[src/rtl/find_max_pkg.sv]
// Shared types for find_max and its feeder/checker.
// Latency: n/a (types and constant helpers only).
// Backpressure: n/a.
package find_max_pkg;

  // Feeder sequencing: load/idle, stream values, wait for done, report.
  typedef enum logic [1:0] {
    IDLE   = 2'd0,
    STREAM = 2'd1,
    WAIT   = 2'd2,
    RESULT = 2'd3
  } feeder_state_t;

  // find_max's own two-state machine. The FM_ prefix keeps these names
  // distinct from the feeder's IDLE inside one package scope.
  typedef enum logic {
    FM_IDLE = 1'b0,
    FM_WORK = 1'b1
  } state_t;

  // Width of a counter that must hold values 0..n inclusive.
  function automatic int cnt_width(input int n);
    return $clog2(n) + 1;
  endfunction

  // Width of an index into an n-entry array.
  function automatic int addr_width(input int n);
    return (n > 1) ? $clog2(n) : 1;
  endfunction

endpackage

[src/rtl/find_max_feed_buf.sv]
// Value buffer: DEPTH x WIDTH registers, one sync write port, one async read port.
// Latency: write visible on the read port the cycle after the write edge; read is combinational.
// Backpressure: none; the caller only writes when a free slot exists.
// Ports: clk; we/waddr/wdata write port; raddr in, rdata out (combinational).
module find_max_feed_buf
  import find_max_pkg::*;
#(
  parameter int WIDTH = 8,
  parameter int DEPTH = 16
) (
  input  logic                         clk,
  input  logic                         we,
  input  logic [addr_width(DEPTH)-1:0] waddr,
  input  logic [WIDTH-1:0]             wdata,
  input  logic [addr_width(DEPTH)-1:0] raddr,
  output logic [WIDTH-1:0]             rdata
);

  logic [WIDTH-1:0] mem_q [DEPTH];

  // Storage needs no reset: the owner's count gates which entries are valid.
  always_ff @(posedge clk) begin
    if (we) begin
      mem_q[waddr] <= wdata;
    end
  end

  assign rdata = mem_q[raddr];

endmodule

[src/rtl/find_max_feeder.sv]
// Drives a find_max instance from a host-loaded buffer and checks its reported max.
// Latency: go at edge 0 -> start on cycles 1..N, done sampled cycle N+1, res_valid cycle N+2.
// Backpressure: writes accepted only in IDLE while not full (wr_ready); go/clr/wr_en ignored while busy.
// Ports: host load (wr_en/wr_data/wr_ready/clr/count), control (go/busy),
//        find_max side (start/data out, done/max_val in), result (res_*).
module find_max_feeder
  import find_max_pkg::*;
#(
  parameter int WIDTH   = 8,
  parameter int DEPTH   = 16,
  parameter int TIMEOUT = 8
) (
  input  logic                        clk,
  input  logic                        rst_n,
  input  logic                        wr_en,
  input  logic [WIDTH-1:0]            wr_data,
  output logic                        wr_ready,
  input  logic                        clr,
  input  logic                        go,
  output logic [$clog2(DEPTH):0]      count,
  output logic                        busy,
  output logic                        start,
  output logic [WIDTH-1:0]            data,
  input  logic                        done,
  input  logic [WIDTH-1:0]            max_val,
  output logic                        res_valid,
  output logic [WIDTH-1:0]            res_max,
  output logic                        res_timeout,
  output logic                        res_mismatch
);

  localparam int CW = cnt_width(DEPTH);
  localparam int AW = addr_width(DEPTH);
  localparam int TW = cnt_width(TIMEOUT);
  localparam logic [CW-1:0] FULL_CNT = CW'(DEPTH);
  localparam logic [TW-1:0] WAIT_LAST = TW'(TIMEOUT - 1);

  feeder_state_t    state_q, state_d;
  logic [CW-1:0]    count_q, count_d;
  logic [CW-1:0]    idx_q, idx_d;
  logic [TW-1:0]    wcnt_q, wcnt_d;
  logic [WIDTH-1:0] exp_max_q, exp_max_d;
  logic             start_q, start_d;
  logic [WIDTH-1:0] data_q, data_d;
  logic             res_valid_q, res_valid_d;
  logic [WIDTH-1:0] res_max_q, res_max_d;
  logic             res_timeout_q, res_timeout_d;
  logic             res_mismatch_q, res_mismatch_d;

  logic             full;
  logic             wr_accept;
  logic [AW-1:0]    rd_addr;
  logic [WIDTH-1:0] rd_data;

  assign full      = (count_q == FULL_CNT);
  assign wr_ready  = (state_q == IDLE) && !full;
  // clr takes priority over a coincident write.
  assign wr_accept = wr_en && wr_ready && !clr;
  assign busy      = (state_q != IDLE);

  // idx_q always holds the index of the next value to present; on go the
  // first value comes from entry 0, so the read port points there in IDLE.
  assign rd_addr = (state_q == STREAM) ? idx_q[AW-1:0] : '0;

  find_max_feed_buf #(
    .WIDTH (WIDTH),
    .DEPTH (DEPTH)
  ) u_buf (
    .clk   (clk),
    .we    (wr_accept),
    .waddr (count_q[AW-1:0]),
    .wdata (wr_data),
    .raddr (rd_addr),
    .rdata (rd_data)
  );

  always_comb begin
    state_d        = state_q;
    count_d        = count_q;
    idx_d          = idx_q;
    wcnt_d         = wcnt_q;
    exp_max_d      = exp_max_q;
    start_d        = start_q;
    data_d         = data_q;
    res_valid_d    = 1'b0;
    res_max_d      = res_max_q;
    res_timeout_d  = res_timeout_q;
    res_mismatch_d = res_mismatch_q;

    unique case (state_q)
      IDLE: begin
        if (clr) begin
          count_d   = '0;
          exp_max_d = '0;
        end else begin
          if (wr_accept) begin
            count_d   = count_q + CW'(1);
            exp_max_d = (wr_data > exp_max_q) ? wr_data : exp_max_q;
          end
          if (go && (count_q != '0)) begin
            state_d = STREAM;
            start_d = 1'b1;
            data_d  = rd_data;
            idx_d   = CW'(1);
          end
        end
      end

      STREAM: begin
        // idx_q == count_q means the last stored value was presented in
        // the cycle now ending, so start drops from the next cycle.
        if (idx_q == count_q) begin
          state_d = WAIT;
          start_d = 1'b0;
          data_d  = '0;
          wcnt_d  = '0;
        end else begin
          data_d = rd_data;
          idx_d  = idx_q + CW'(1);
        end
      end

      WAIT: begin
        if (done) begin
          state_d        = RESULT;
          res_valid_d    = 1'b1;
          res_max_d      = max_val;
          res_timeout_d  = 1'b0;
          res_mismatch_d = (max_val != exp_max_q);
        end else if (wcnt_q == WAIT_LAST) begin
          state_d        = RESULT;
          res_valid_d    = 1'b1;
          res_max_d      = '0;
          res_timeout_d  = 1'b1;
          res_mismatch_d = 1'b1;
        end else begin
          wcnt_d = wcnt_q + TW'(1);
        end
      end

      RESULT: begin
        state_d = IDLE;
      end

      default: begin
        state_d = IDLE;
      end
    endcase
  end

  always_ff @(posedge clk or negedge rst_n) begin
    if (!rst_n) begin
      state_q        <= IDLE;
      count_q        <= '0;
      idx_q          <= '0;
      wcnt_q         <= '0;
      exp_max_q      <= '0;
      start_q        <= 1'b0;
      data_q         <= '0;
      res_valid_q    <= 1'b0;
      res_max_q      <= '0;
      res_timeout_q  <= 1'b0;
      res_mismatch_q <= 1'b0;
    end else begin
      state_q        <= state_d;
      count_q        <= count_d;
      idx_q          <= idx_d;
      wcnt_q         <= wcnt_d;
      exp_max_q      <= exp_max_d;
      start_q        <= start_d;
      data_q         <= data_d;
      res_valid_q    <= res_valid_d;
      res_max_q      <= res_max_d;
      res_timeout_q  <= res_timeout_d;
      res_mismatch_q <= res_mismatch_d;
    end
  end

  assign count        = count_q;
  assign start        = start_q;
  assign data         = data_q;
  assign res_valid    = res_valid_q;
  assign res_max      = res_max_q;
  assign res_timeout  = res_timeout_q;
  assign res_mismatch = res_mismatch_q;

endmodule

[config.mk]
export PLATFORM = asap7
export DESIGN_NAME = find_max_feeder
export DESIGN_NICKNAME = d
export VERILOG_FILES = /design/src/rtl/find_max_pkg.sv /design/src/rtl/find_max_feed_buf.sv /design/src/rtl/find_max_feeder.sv
export SDC_FILE = /design/constraint.sdc
export NUM_CORES = 1
export LEC_CHECK = 0
export BUFFER_PORTS_ARGS = -buffer_cell BUFx2_ASAP7_75t_R
export CORE_MARGIN = 1
export CORE_UTILIZATION = 35
export CORNER = TC
export DETAILED_ROUTE_END_ITERATION = 7
export HOLD_SLACK_MARGIN = 12.0
export SYNTH_ARGS = -nofsm -noshare
export SYNTH_HDL_FRONTEND = slang
export SYNTH_SLANG_ARGS = --single-unit
[constraint.sdc]
# times in ps, capacitances in fF
create_clock -name clk -period 328 [get_ports clk]
set_input_delay 32.8 -clock clk [delete_from_list [all_inputs] [get_ports clk]]
set_output_delay 32.8 -clock clk [all_outputs]
set_load 0.5 [all_outputs]
# --- Word-level counts from Yosys, hierarchy flattened ---
# Memory sizes are Yosys's and may differ from the RTL's.
# Cells that the tools add are included.
word_totals:
  reg_bits: 44
  ram_bits: 128
  word_cells: 90
  mem_count: 1
op_classes:
  addsub: 3
  magnitude_cmp: 1
  n_eq_ne: 14
  mux: 38
  n_reduce_logical: 22
memory_table:
  columns: ["name", "words", "word_bits", "read_ports", "rd_ports_with_merged_regs", "wr", "line", "text"]
  rows:
  - ["u_buf.mem_q", 16, 8, 1, 0, 1, "find_max_feed_buf.sv:19", "logic [WIDTH-1:0] mem_q [DEPTH];"]
ops:
  columns: ["op", "count"]
  rows:
  - ["8-bit 2-to-1 mux", 8]
  - ["5-bit 2-to-1 mux", 5]
  - ["4-bit 2-to-1 mux", 4]
  - ["8-bit case mux with 2 select lines", 1]
  - ["4-bit AND reduction", 4]
  - ["2-bit nonzero test", 6]
  - ["1-bit 2-to-1 mux", 11]
  - ["5-bit by 1-bit adder with 5-bit output, second input constant", 2]
  - ["2-bit 2-to-1 mux", 5]
  - ["5-bit case mux with 2 select lines", 1]
  - ["8-bit > comparator", 1]
  - ["2-bit inequality test, second input constant", 4]
  - ["8-bit inequality test", 1]
  - ["2-bit case mux with 4 select lines", 1]
  - ["4-bit case mux with 2 select lines", 1]
  - ["3-bit AND reduction", 2]
  - ["5-bit equality test", 1]
  - ["5-bit equality test, second input constant", 1]
  - ["5-bit nonzero test", 1]
  - ["4-bit by 1-bit adder with 4-bit output, second input constant", 1]
  - ["2-bit equality test, second input constant", 2]
  - ["4-bit by 3-bit equality test with 1-bit output, second input constant", 1]
  - ["1-bit logical AND", 4]
  - ["2-bit by 1-bit inequality test with 1-bit output, second input constant", 2]
  - ["other kinds (6)", 8]

# --- Depth between registers and ports, before layout ---
# Gate-level depths: netlist of run 1.
logic_depth:
  depth_word: 7
  depth_mapped: 9

# --- By module ---
# From an unflattened synthesis of run 1, not the netlist that was laid out.
hier_totals:
  cells_unflattened: 942
  hier_area_um2: 127.079
modules_own_cells:
  columns: ["module", "n_inst", "cells_each", "area_per_inst_um2", "seq_area_each_um2"]
  rows:
  - ["find_max_feed_buf", 1, 694, 90.454, 37.325]
  - ["find_max_feeder", 1, 248, 36.625, 16.680]

# --- Worst setup path after synthesis of run 1 ---
# Ideal clock, no wire load.
synth_timing:
  path_kind: "reg-to-reg"
  start: "register exp_max_q[6]"
  end: "register exp_max_q[1]"
  setup_ps: 27.5
  arrival_time_ps: 296.6
  required_time_ps: 300.5
  setup_slack_ps: 3.9
  path_stages_with_launch: 8
  path_buffers: 1
  period_less_slack_ps: 324.1
  cell_sequence: "DFFASRHQNx1 XNOR2x2 OR5x1 OR5x1 OA21x2 OA21x2 BUFx3 OAI22x1"
synth_between:
  elab_chain_len: 3
synth_rtl:
  columns: ["element", "line", "text"]
  rows:
  - ["from (decl)", "find_max_feeder.sv:42", "logic [WIDTH-1:0] exp_max_q, exp_max_d;"]
  - ["from (signal assigned)", "find_max_feeder.sv:169", "exp_max_q <= exp_max_d;"]
  - ["8-bit > comparator", "find_max_feeder.sv:98", "exp_max_d = (wr_data > exp_max_q) ? wr_data : exp_max_q;"]
  - ["2-bit nonzero test (no source line)", null, null]
  - ["3-bit AND reduction (no source line)", null, null]
# Every way passes these cells.
# A chain may end at the register's enable or synchronous reset.

# --- Worst setup path in the final report of run 1 ---
layout_timing:
  start: "register idx_q[0]"
  end: "register data_q[7] (netlist: data[7])"
layout_between:
  elab_chain_len: 5
  elab_cells_between_ends: 7
layout_rtl:
  columns: ["element", "line", "text"]
  rows:
  - ["from (decl)", "find_max_feeder.sv:40", "logic [CW-1:0] idx_q, idx_d;"]
  - ["from (signal assigned)", "find_max_feeder.sv:167", "idx_q <= idx_d;"]
  - ["4-bit 2-to-1 mux", "find_max_feeder.sv:63", "assign rd_addr = (state_q == STREAM) ? idx_q[AW-1:0] : '0;"]
  - ["memory read 16 x 8 bit", null, null]
  - ["8-bit 2-to-1 mux", "find_max_feeder.sv:100", "if (go && (count_q != '0)) begin"]
  - ["8-bit 2-to-1 mux", "find_max_feeder.sv:92", "if (clr) begin"]
  - ["8-bit case mux with 2 select lines *", "find_max_feeder.sv:90", "unique case (state_q)"]
  - ["to (signal assigned)", "find_max_feeder.sv:171", "data_q <= data_d;"]
  - ["to (decl)", "find_max_feeder.sv:44", "logic [WIDTH-1:0] data_q, data_d;"]
# Every way passes the cells marked *; elsewhere a longest branch is shown, timed or not. The select of a mux whose other input is x is not followed.

==> results of run 1 <==
cell families (layout without fill, tap and decap cells):
kind of cell	count (synthesis)	after routing
buffers and inverters	138	240
DFF	172	172
AOI/OAI and AO/OA	305	305
other	1	44
and+or+nand+nor	278	278
xor gates and xnor gates	16	16
adders and majority gates	1	1
path summary, 6_finish.rpt:
check / from / endpoint / slack [ps] / depth (start not counted)
setup / recovery: idx_q[0]$_DFFE_PN0P_ / data[7]$_DFFE_PN0P_ / 12 / 7
max in group asynchronous: rst_n / data[1]$_DFFE_PN0P_ / 260 / 3
min in group clk: clr / count[3]$_DFFE_PN0P_ / 17 / 5
setup reg to reg: idx_q[0]$_DFFE_PN0P_ / data[7]$_DFFE_PN0P_ / 12 / 7
hold / removal: rst_n / exp_max_q[3]$_DFFE_PN0P_ / 10 / 3
hold reg to reg: wcnt_q[3]$_DFFE_PN0P_ / wcnt_q[3]$_DFFE_PN0P_ / 56 / 1
worst max-delay path, stage by stage (launching register included):
cell         delay (ps)
DFFASRHQNx1          88
BUFx6f               40
AND2x2               33
AO21x1               22
OA21x2               24
AO221x1              35
OA21x2               23
OAI22x1              13
sequential cells by signal (all words and copies together), names as in the netlist:
signal	flops
u_buf.mem_q	128
state_q	2
idx_q	5
count	5
start	1
res_mismatch	1
data	8
res_max	8
res_valid	1
res_timeout	1
exp_max_q	8
wcnt_q	4
final cells by class:
class                   count  area [um^2]  share of cell area
multi-input cells         600         59.9               0.424
flip-flops and latches    172         54.0               0.382
repair buffers            152         12.4              0.0878
clock buffers              23         4.84              0.0342
well taps                 138         4.02              0.0285
inverters                  56         2.54              0.0179
tie cells                  44         1.92              0.0136
clock inverters             9         1.68              0.0119
cell usage in the layout (no fill, tap or decap), types with 17 or more instances in the layout:
| cell type | instances |
|---|---|
| BUFx3 | 46 |
| BUFx10 | 18 |
| AND2x2 | 80 |
| AO21x1 | 173 |
| DFFHQNx1 | 128 |
| OAI22x1 | 17 |
| TIEHIx1 | 44 |
| INVx1 | 54 |
| AO221x1 | 41 |
| NOR2x1 | 136 |
| DFFASRHQNx1 | 44 |
| OA21x2 | 38 |
| BUFx2 | 98 |
metal layers:
| layer | vias to the layer above | track usage | wire (um) |
|---|---|---|---|
| M1 | 3340 | - | - |
| M5 | 2 | 0.0177 | 75 |
| M6 | 0 | 0 | 0 |
| M7 | - | 0 | 0 |
| M2 | 4754 | 0.183 | 1110 |
| M4 | 71 | 0.0190 | 204 |
| M3 | 401 | 0.160 | 1370 |
where the power goes:
group / switching [mW] / internal [mW]
sequential: 0.154 / 0.940
combinational: 0.562 / 0.661
clock: 0.264 / 0.327
total: 0.979 / 1.93
timing repair:
item                                   CTS  global route
setup endpoints to repair                0             1
endpoints found under the hold margin  127             0
resized for setup                        0             1
hold buffers                            49             0
metrics by stage:
step                setup slack [ps]  cell area (um^2)  power (mW)
floorplan                       3.86               125        2.09
global placement                17.2               131        2.30
detailed placement              16.6               131        2.31
CTS                             8.12               141        2.91
global route                   0.179               141        3.00
finish                          11.6               141        2.91
==> flow_summary.ini, run 1 <==
[run_status]
outcome = finished clean

[global_route]
overflow = 0
grt_pass1_vias = 7736
grt_max_degree = 45
grt_pass1_wl_um = 4200
grtUsageTotal = 0.0782

[critical_path]
end_kind = flop
path_class = reg -> reg
startpoint_type = flop
worstPathRequired_ps = 390
critPathArrivalTime_ps = 379
path_max_fanout = 32

[timing]
rsz0062_at_grt = no
fin_skew_ps = 6.11
clock.fmax_ghz = 3.16
maxSlewHeadroom = 0.320
period_share = 0.965
hold_slack_ps = 9.69
min_period_ps = 316
finalSetupViolCount = 0
maxSlewViolCount = 0
worst_pin_slew_ps = 218
hold_violations = 0
tns_ps = 0

[pwr]
irDropWorstVdd_mv = 5.63
p_leak_nw = 121
p_per_area_mw_per_mm2 = 20600

[detailed_routing]
num_vias = 8568
wire_per_inst_um = 2.31
drt_wl_total_um = 2760
vias_per_cell = 7.18
first_pass_iters = 5
ant_nets = 0
drt_iter0_drc = 274
drc = 0

[layout]
final_core_util = 0.406
stdcell_count = 1194
antenna_cells = 0
fillerInstances = 1678
drive_above_1_share = 0.319
area_growth_pct = 14.9
layout.nets = 1065

[clock_tree]
clkSinkCount = 172
cts_setup_buffers = 0
root_buffer = BUFx4
clkLatencyLatePin_ps = 87
cts_tree = done
clockBufferDepth = 2
cts_buffers = 17
htree_levels = 4
clk_pin_slew_worst_paths_ps = 17

[place]
place_hpwl_um = 1870
dp.cells = 1113
io_buffers = 48
place.gp.congestion = 0.597

[logic_synthesis]
synth_comb_area_leader = compound AO/OA/AOI/OAI gates
synth_compound_area_frac = 0.260
synthAdderAreaFrac = 0.00107
synth_top_area_frac = 0.303
yosys.cell_types.count = 40
syn_avg_cell_area_um2 = 0.135
synthTopCellsByCount = AO21x1, NOR2x1, DFFHQNx1, AND2x2, BUFx2
synth_ff_type = DFFHQNx1
synthSimpleGateAreaFrac = 0.205
yosys.area.top_type = DFFHQNx1
yosysMostFrequentCell = AO21x1
yosys-top-cells-area = DFFHQNx1, DFFASRHQNx1, AO21x1
synth_warnings = 1
synth_seq_cells = 172
syn_inst = 911
synth-xor-area-share = 0.0209
synthArstFlopShare = 0.256
yosysSeqAreaShare = 0.439
synth_area_um2 = 123

[die]
core_area_um2 = 348
dieArea_um2 = 431
die_h_um = 20.7
rows = 69
die_w_um = 20.7
start_util = 0.353
ios = 49

[job]
max_cap_violations = 0

[worst_hold_path]
hp-class = in -> async
(Power assumes the default switching activity.)
==> run 2, diff against run 1 <==
- CORE_UTILIZATION: 35 -> 55
- PLACE_DENSITY: not set -> 0.78
- SLEW_MARGIN: not set -> 10
==> run 2 against run 1 <==
  * Register-to-register slack got worse by 3 ps
  * Sequential share of layout area increased by 0.42 points
  * Die area decreased by 33%
  * Sequential cell count unchanged
  * Total power decreased by 0.52%
  * Critical endpoint is now u_buf.mem_q[0][0]$_DFFE_PP_
  * Final area decreased by 1.1%
  * Clock power decreased by 3%
  * Worst setup slack got worse by 2.8 ps
  * Largest cell class unchanged
  * Combinational power about the same
==> flow_summary.ini, run 2 (synthesized netlist as in run 1, its figures left out) <==
[clock_tree]
cts_buffers = 17
clkSinkCount = 172
cts_tree = done
clkLatencyLatePin_ps = 86
clockBufferDepth = 2
clk_pin_slew_worst_paths_ps = 16
root_buffer = BUFx4
htree_levels = 4
ctsResizeCount = 0

[global_route]
grtUsagem2 = 0.265
grtUsageTotal = 0.111
grt_use_m3 = 0.228
overflow = 0
grt_max_degree = 45
grt_pass1_wl_um = 4040
grt-busiest-layer = M2
grt_pass1_vias = 7828
grt_use_m4 = 0.0223

[worst_hold_path]
hp-start = wr_en
hp-class = in -> reg
min_path_cells = 5
min_to = count[2]$_DFFE_PN0P_

[die]
rows = 55
dieArea_um2 = 288
start_util = 0.556
die_w_um = 17.0
die_h_um = 17.0
ios = 49
core_area_um2 = 221

[detailed_routing]
ant_nets = 0
first_pass_iters = 4
drc = 0
wire_per_inst_um = 2.22
drt_iter0_drc = 265
drt_wl_total_um = 2590
num_vias = 8676
vias_per_cell = 7.46

[critical_path]
r2r_setup_slack_ps = 9
path_class = reg -> reg
startpoint_type = flop
r2r-end = u_buf.mem_q[0][0]$_DFFE_PP_
reg2regPathDepth = 6
r2r-start = state_q[1]$_DFFE_PN0P_
end_kind = flop
critPathArrivalTime_ps = 398
path_max_fanout = 16
worstPathRequired_ps = 407

[layout]
largest_reg_flops = 128
stdcell_area_um2 = 140
layout_commonest_cell = AO21x1
stdcell_count = 1163
mostFrequentLayoutCells = AO21x1, NOR2x1, DFFHQNx1, BUFx2, AND2x2
drive_above_1_share = 0.317
antenna_cells = 0
layout.nets = 1062
area_growth_pct = 13.6
top_register = u_buf.mem_q

[place]
io_buffers = 48
place_hpwl_um = 1750
pre_cts_slack_ps = 16.0
dp.cells = 1076
dpl_cell_area_um2 = 130
place.gp.congestion = 0.572

[pwr]
p_per_area_mw_per_mm2 = 20700
irDropWorstVdd_mv = 7.22
finalPower_mw = 2.89
p_leak_nw = 120

[timing]
maxSlewViolCount = 0
maxSlewHeadroom = 0.292
clock.fmax_ghz = 3.13
setup_slack_ps = 8.75
fin_skew_ps = 6.71
finalSetupViolCount = 0
rsz0062_at_grt = no
min_period_ps = 319
tns_ps = 0
period_share = 0.973
worst_pin_slew_ps = 226
hold_violations = 0

[job]
max_cap_violations = 0

[run_status]
outcome = finished clean
==> run 2: changes by cell type in the layout (fill, tap and decap cells not counted), sizes merged <==
| cell | delta |
|---|---|
| CKINVDC | -1 |
| BUF | -2 |
==> run 2: metal layers <==
layer	share of wire	wire (um)	vias to the layer above
M6	0	0	0
M5	0.023	60	0
M7	0	0	-
M3	0.50	1290	550
M2	0.38	972	4731
M1	-	-	3334
M4	0.10	258	61
==> run 2: power breakdown <==
part / switching (mW) / internal [mW] / total (mW)
Sequential: 0.149 / 0.941 / 1.09
Clock: 0.250 / 0.325 / 0.575
Combinational: 0.567 / 0.660 / 1.23
==> run 2: final cells by class <==
class / instances / area, um^2
clock buffers: 24 / 4.91
clock inverters: 8 / 1.24
fillers: 1121 / 81.5
inverters: 56 / 2.52
multi-input cells: 600 / 59.9
flip-flops and latches: 172 / 54.0
well taps: 110 / 3.21
tie cells: 44 / 1.92
repair buffers: 149 / 12.1
==> run 2: worst max-delay path by stage <==
stage                              from                     endpoint  cells past startpoint
2_1_floorplan  exp_max_q[6]$_DFFE_PN0P_     exp_max_q[1]$_DFFE_PN0P_                      7
3_3_place_gp       idx_q[0]$_DFFE_PN0P_          data[7]$_DFFE_PN0P_                      7
3_5_place_dp       idx_q[0]$_DFFE_PN0P_          data[7]$_DFFE_PN0P_                      7
4_1_cts            count[1]$_DFFE_PN0P_                     wr_ready                      4
5_1_grt          state_q[1]$_DFFE_PN0P_  u_buf.mem_q[0][0]$_DFFE_PP_                      6
6_report         state_q[1]$_DFFE_PN0P_  u_buf.mem_q[0][0]$_DFFE_PP_                      6
==> run 2: critical path, cell delays in order, from the launching register on <==
cell and delay [ps]:
DFFASRHQNx1 71, AND2x4 32, AND3x1 47, AND2x2 37, AND5x2 72, NOR2x1 20
AO21x1 25
==> run 2: per-stage QoR <==
| step | util | hold WS [ps] |
|---|---|---|
| after floorplan | - | 11.6 |
| after global placement | 0.585 | 55.5 |
| after detailed placement | 0.585 | 57.6 |
| after CTS | 0.629 | 12.3 |
| after global routing | 0.632 | 12.1 |
| final | 0.632 | 15.0 |
==> run 2: what timing repair did <==
item | CTS | global route
setup buffers | 0 | 4
hold buffers | 50 | 1
endpoints found under the hold margin | 98 | 2
setup endpoints to repair | 0 | 1
==> run 3, diff against run 2 <==
==> constraint.sdc (replaced) <==
# times in ps, capacitances in fF
create_clock -name clk -period 328 [get_ports clk]
set_input_delay 0 -clock clk [delete_from_list [all_inputs] [get_ports clk]]
set_output_delay 0 -clock clk [all_outputs]
set_load 0.5 [all_outputs]
==> run 3 against run 2 <==
  * Cell count rose by 3.8%
  * Sequential share of layout area fell by 0.86 points
  * Critical endpoint is now u_buf.mem_q[6][3]$_DFFE_PP_
  * Wire length rose by 4.5%
  * Hold slack improved by 0.13 ps
  * Register-to-register slack barely moved
  * Non-clock buffer count rose by 44
  * Combinational power barely moved
  * Global-route usage rose by 0.50 points
  * Sequential cell count did not move
==> flow_summary.ini, run 3 (synthesized netlist as in run 1, its figures left out) <==
[timing]
fin_skew_ps = 7.02
finalSetupViolCount = 0
hold_slack_ps = 15.1
setup_slack_ps = 8.89
clock.fmax_ghz = 3.13
maxSlewHeadroom = 0.327
min_period_ps = 319
period_share = 0.973
maxSlewViolCount = 0
worst_pin_slew_ps = 216
rsz0062_at_grt = yes
tns_ps = 0
hold_violations = 0

[layout]
final_core_util = 0.646
top_register = u_buf.mem_q
layout.nets = 1106
largest_reg_flops = 128
drive_above_1_share = 0.345
mostFrequentLayoutCells = AO21x1, BUFx2, NOR2x1, DFFHQNx1, AND2x2
antenna_cells = 0
layout_commonest_cell = AO21x1
area_growth_pct = 16.2

[clock_tree]
clkLatencyLatePin_ps = 87
htree_levels = 4
cts_buffers = 17
clockBufferDepth = 2
clkSinkCount = 172
ctsResizeCount = 0
root_buffer = BUFx4
cts_tree = done
clk_pin_slew_worst_paths_ps = 18

[global_route]
grt-busiest-layer = M2
grt_use_m4 = 0.0276
overflow = 0
grt_use_m3 = 0.240
grtUsagem2 = 0.271
grtUsageTotal = 0.116
grt_pass1_vias = 8104
grt_pass1_wl_um = 4220
grt_max_degree = 45

[detailed_routing]
vias_per_cell = 7.50
ant_nets = 0
wire_per_inst_um = 2.24
drc = 0
num_vias = 9051
drt_wl_total_um = 2700
drt_iter0_drc = 281
first_pass_iters = 4

[die]
die_h_um = 17.0
core_area_um2 = 221
ios = 49
dieArea_um2 = 288
die_w_um = 17.0
rows = 55
start_util = 0.556

[critical_path]
path_class = reg -> reg
critPathArrivalTime_ps = 400
worstPathRequired_ps = 409
end_kind = flop
startpoint_type = flop
path_max_fanout = 16

[run_status]
outcome = finished clean

[pwr]
p_leak_nw = 123
finalPower_mw = 2.93
irDropWorstVdd_mv = 7.66
p_per_area_mw_per_mm2 = 20500

[place]
pre_cts_slack_ps = 19.0
place.gp.congestion = 0.579
io_buffers = 48
place_hpwl_um = 1730

[job]
max_cap_violations = 0

[worst_hold_path]
hp-class = in -> reg
## run 3: worst max-delay path: stages (launching register included)
cell and delay, ps:
DFFASRHQNx1 72, AND2x4 33, AND3x1 45, AND3x1 42, AND2x2 53, NOR2x1 19
AO21x1 25, BUFx2 19
## run 3: layer usage
layer  wire length [um]  part of all wire  vias up
M1                    -                 -     3422
M2                  967              0.36     4899
M3                 1350              0.50      661
M4                  316              0.12       69
M5                   68             0.025        0
M6                    0                 0        0
M7                    0                 0        -
## run 3: layout make-up
cell class	instances	area (um^2)
fillers	1080	78.4
well taps	110	3.21
inverters	56	2.52
tie cells	44	1.92
clock buffers	25	5.25
multi-input cells	600	59.9
repair buffers	193	15.1
clock inverters	7	0.977
flip-flops and latches	172	54.0
## run 3: per-stage QoR
| stage | area (um^2) | std cells |
|---|---|---|
| global route | 143 | 1207 |
| detailed placement | 129 | 1075 |
| CTS | 143 | 1205 |
| finish | 143 | 1207 |
| floorplan | 125 | 954 |
| global placement | 129 | 1075 |
## run 3: timing repair
| item | in CTS | in global routing |
|---|---|---|
| setup buffers | 0 | 1 |
| endpoints found under the hold margin | 212 | 2 |
| hold buffers | 98 | 1 |
| setup endpoints to repair | 0 | 4 |
## run 3: where the power goes
group,switching (mW),total [mW],internal (mW)
clock,0.251,0.598,0.346
combinational,0.568,1.23,0.667
sequential,0.152,1.09,0.941
total,0.971,2.93,1.95
## run 3: path summary, 6_finish.rpt
path,startpoint,endpoint,slack (ps),cells after the start
hold reg to reg,wcnt_q[3]$_DFFE_PN0P_,wcnt_q[3]$_DFFE_PN0P_,55,1
setup reg to reg,state_q[1]$_DFFE_PN0P_,u_buf.mem_q[6][3]$_DFFE_PP_,9,7
setup / recovery,state_q[1]$_DFFE_PN0P_,u_buf.mem_q[6][3]$_DFFE_PP_,9,7
hold / removal,wr_data[7],u_buf.mem_q[7][7]$_DFFE_PP_,15,5
max in group asynchronous,rst_n,data[4]$_DFFE_PN0P_,240,6
min in group asynchronous,rst_n,exp_max_q[0]$_DFFE_PN0P_,21,6
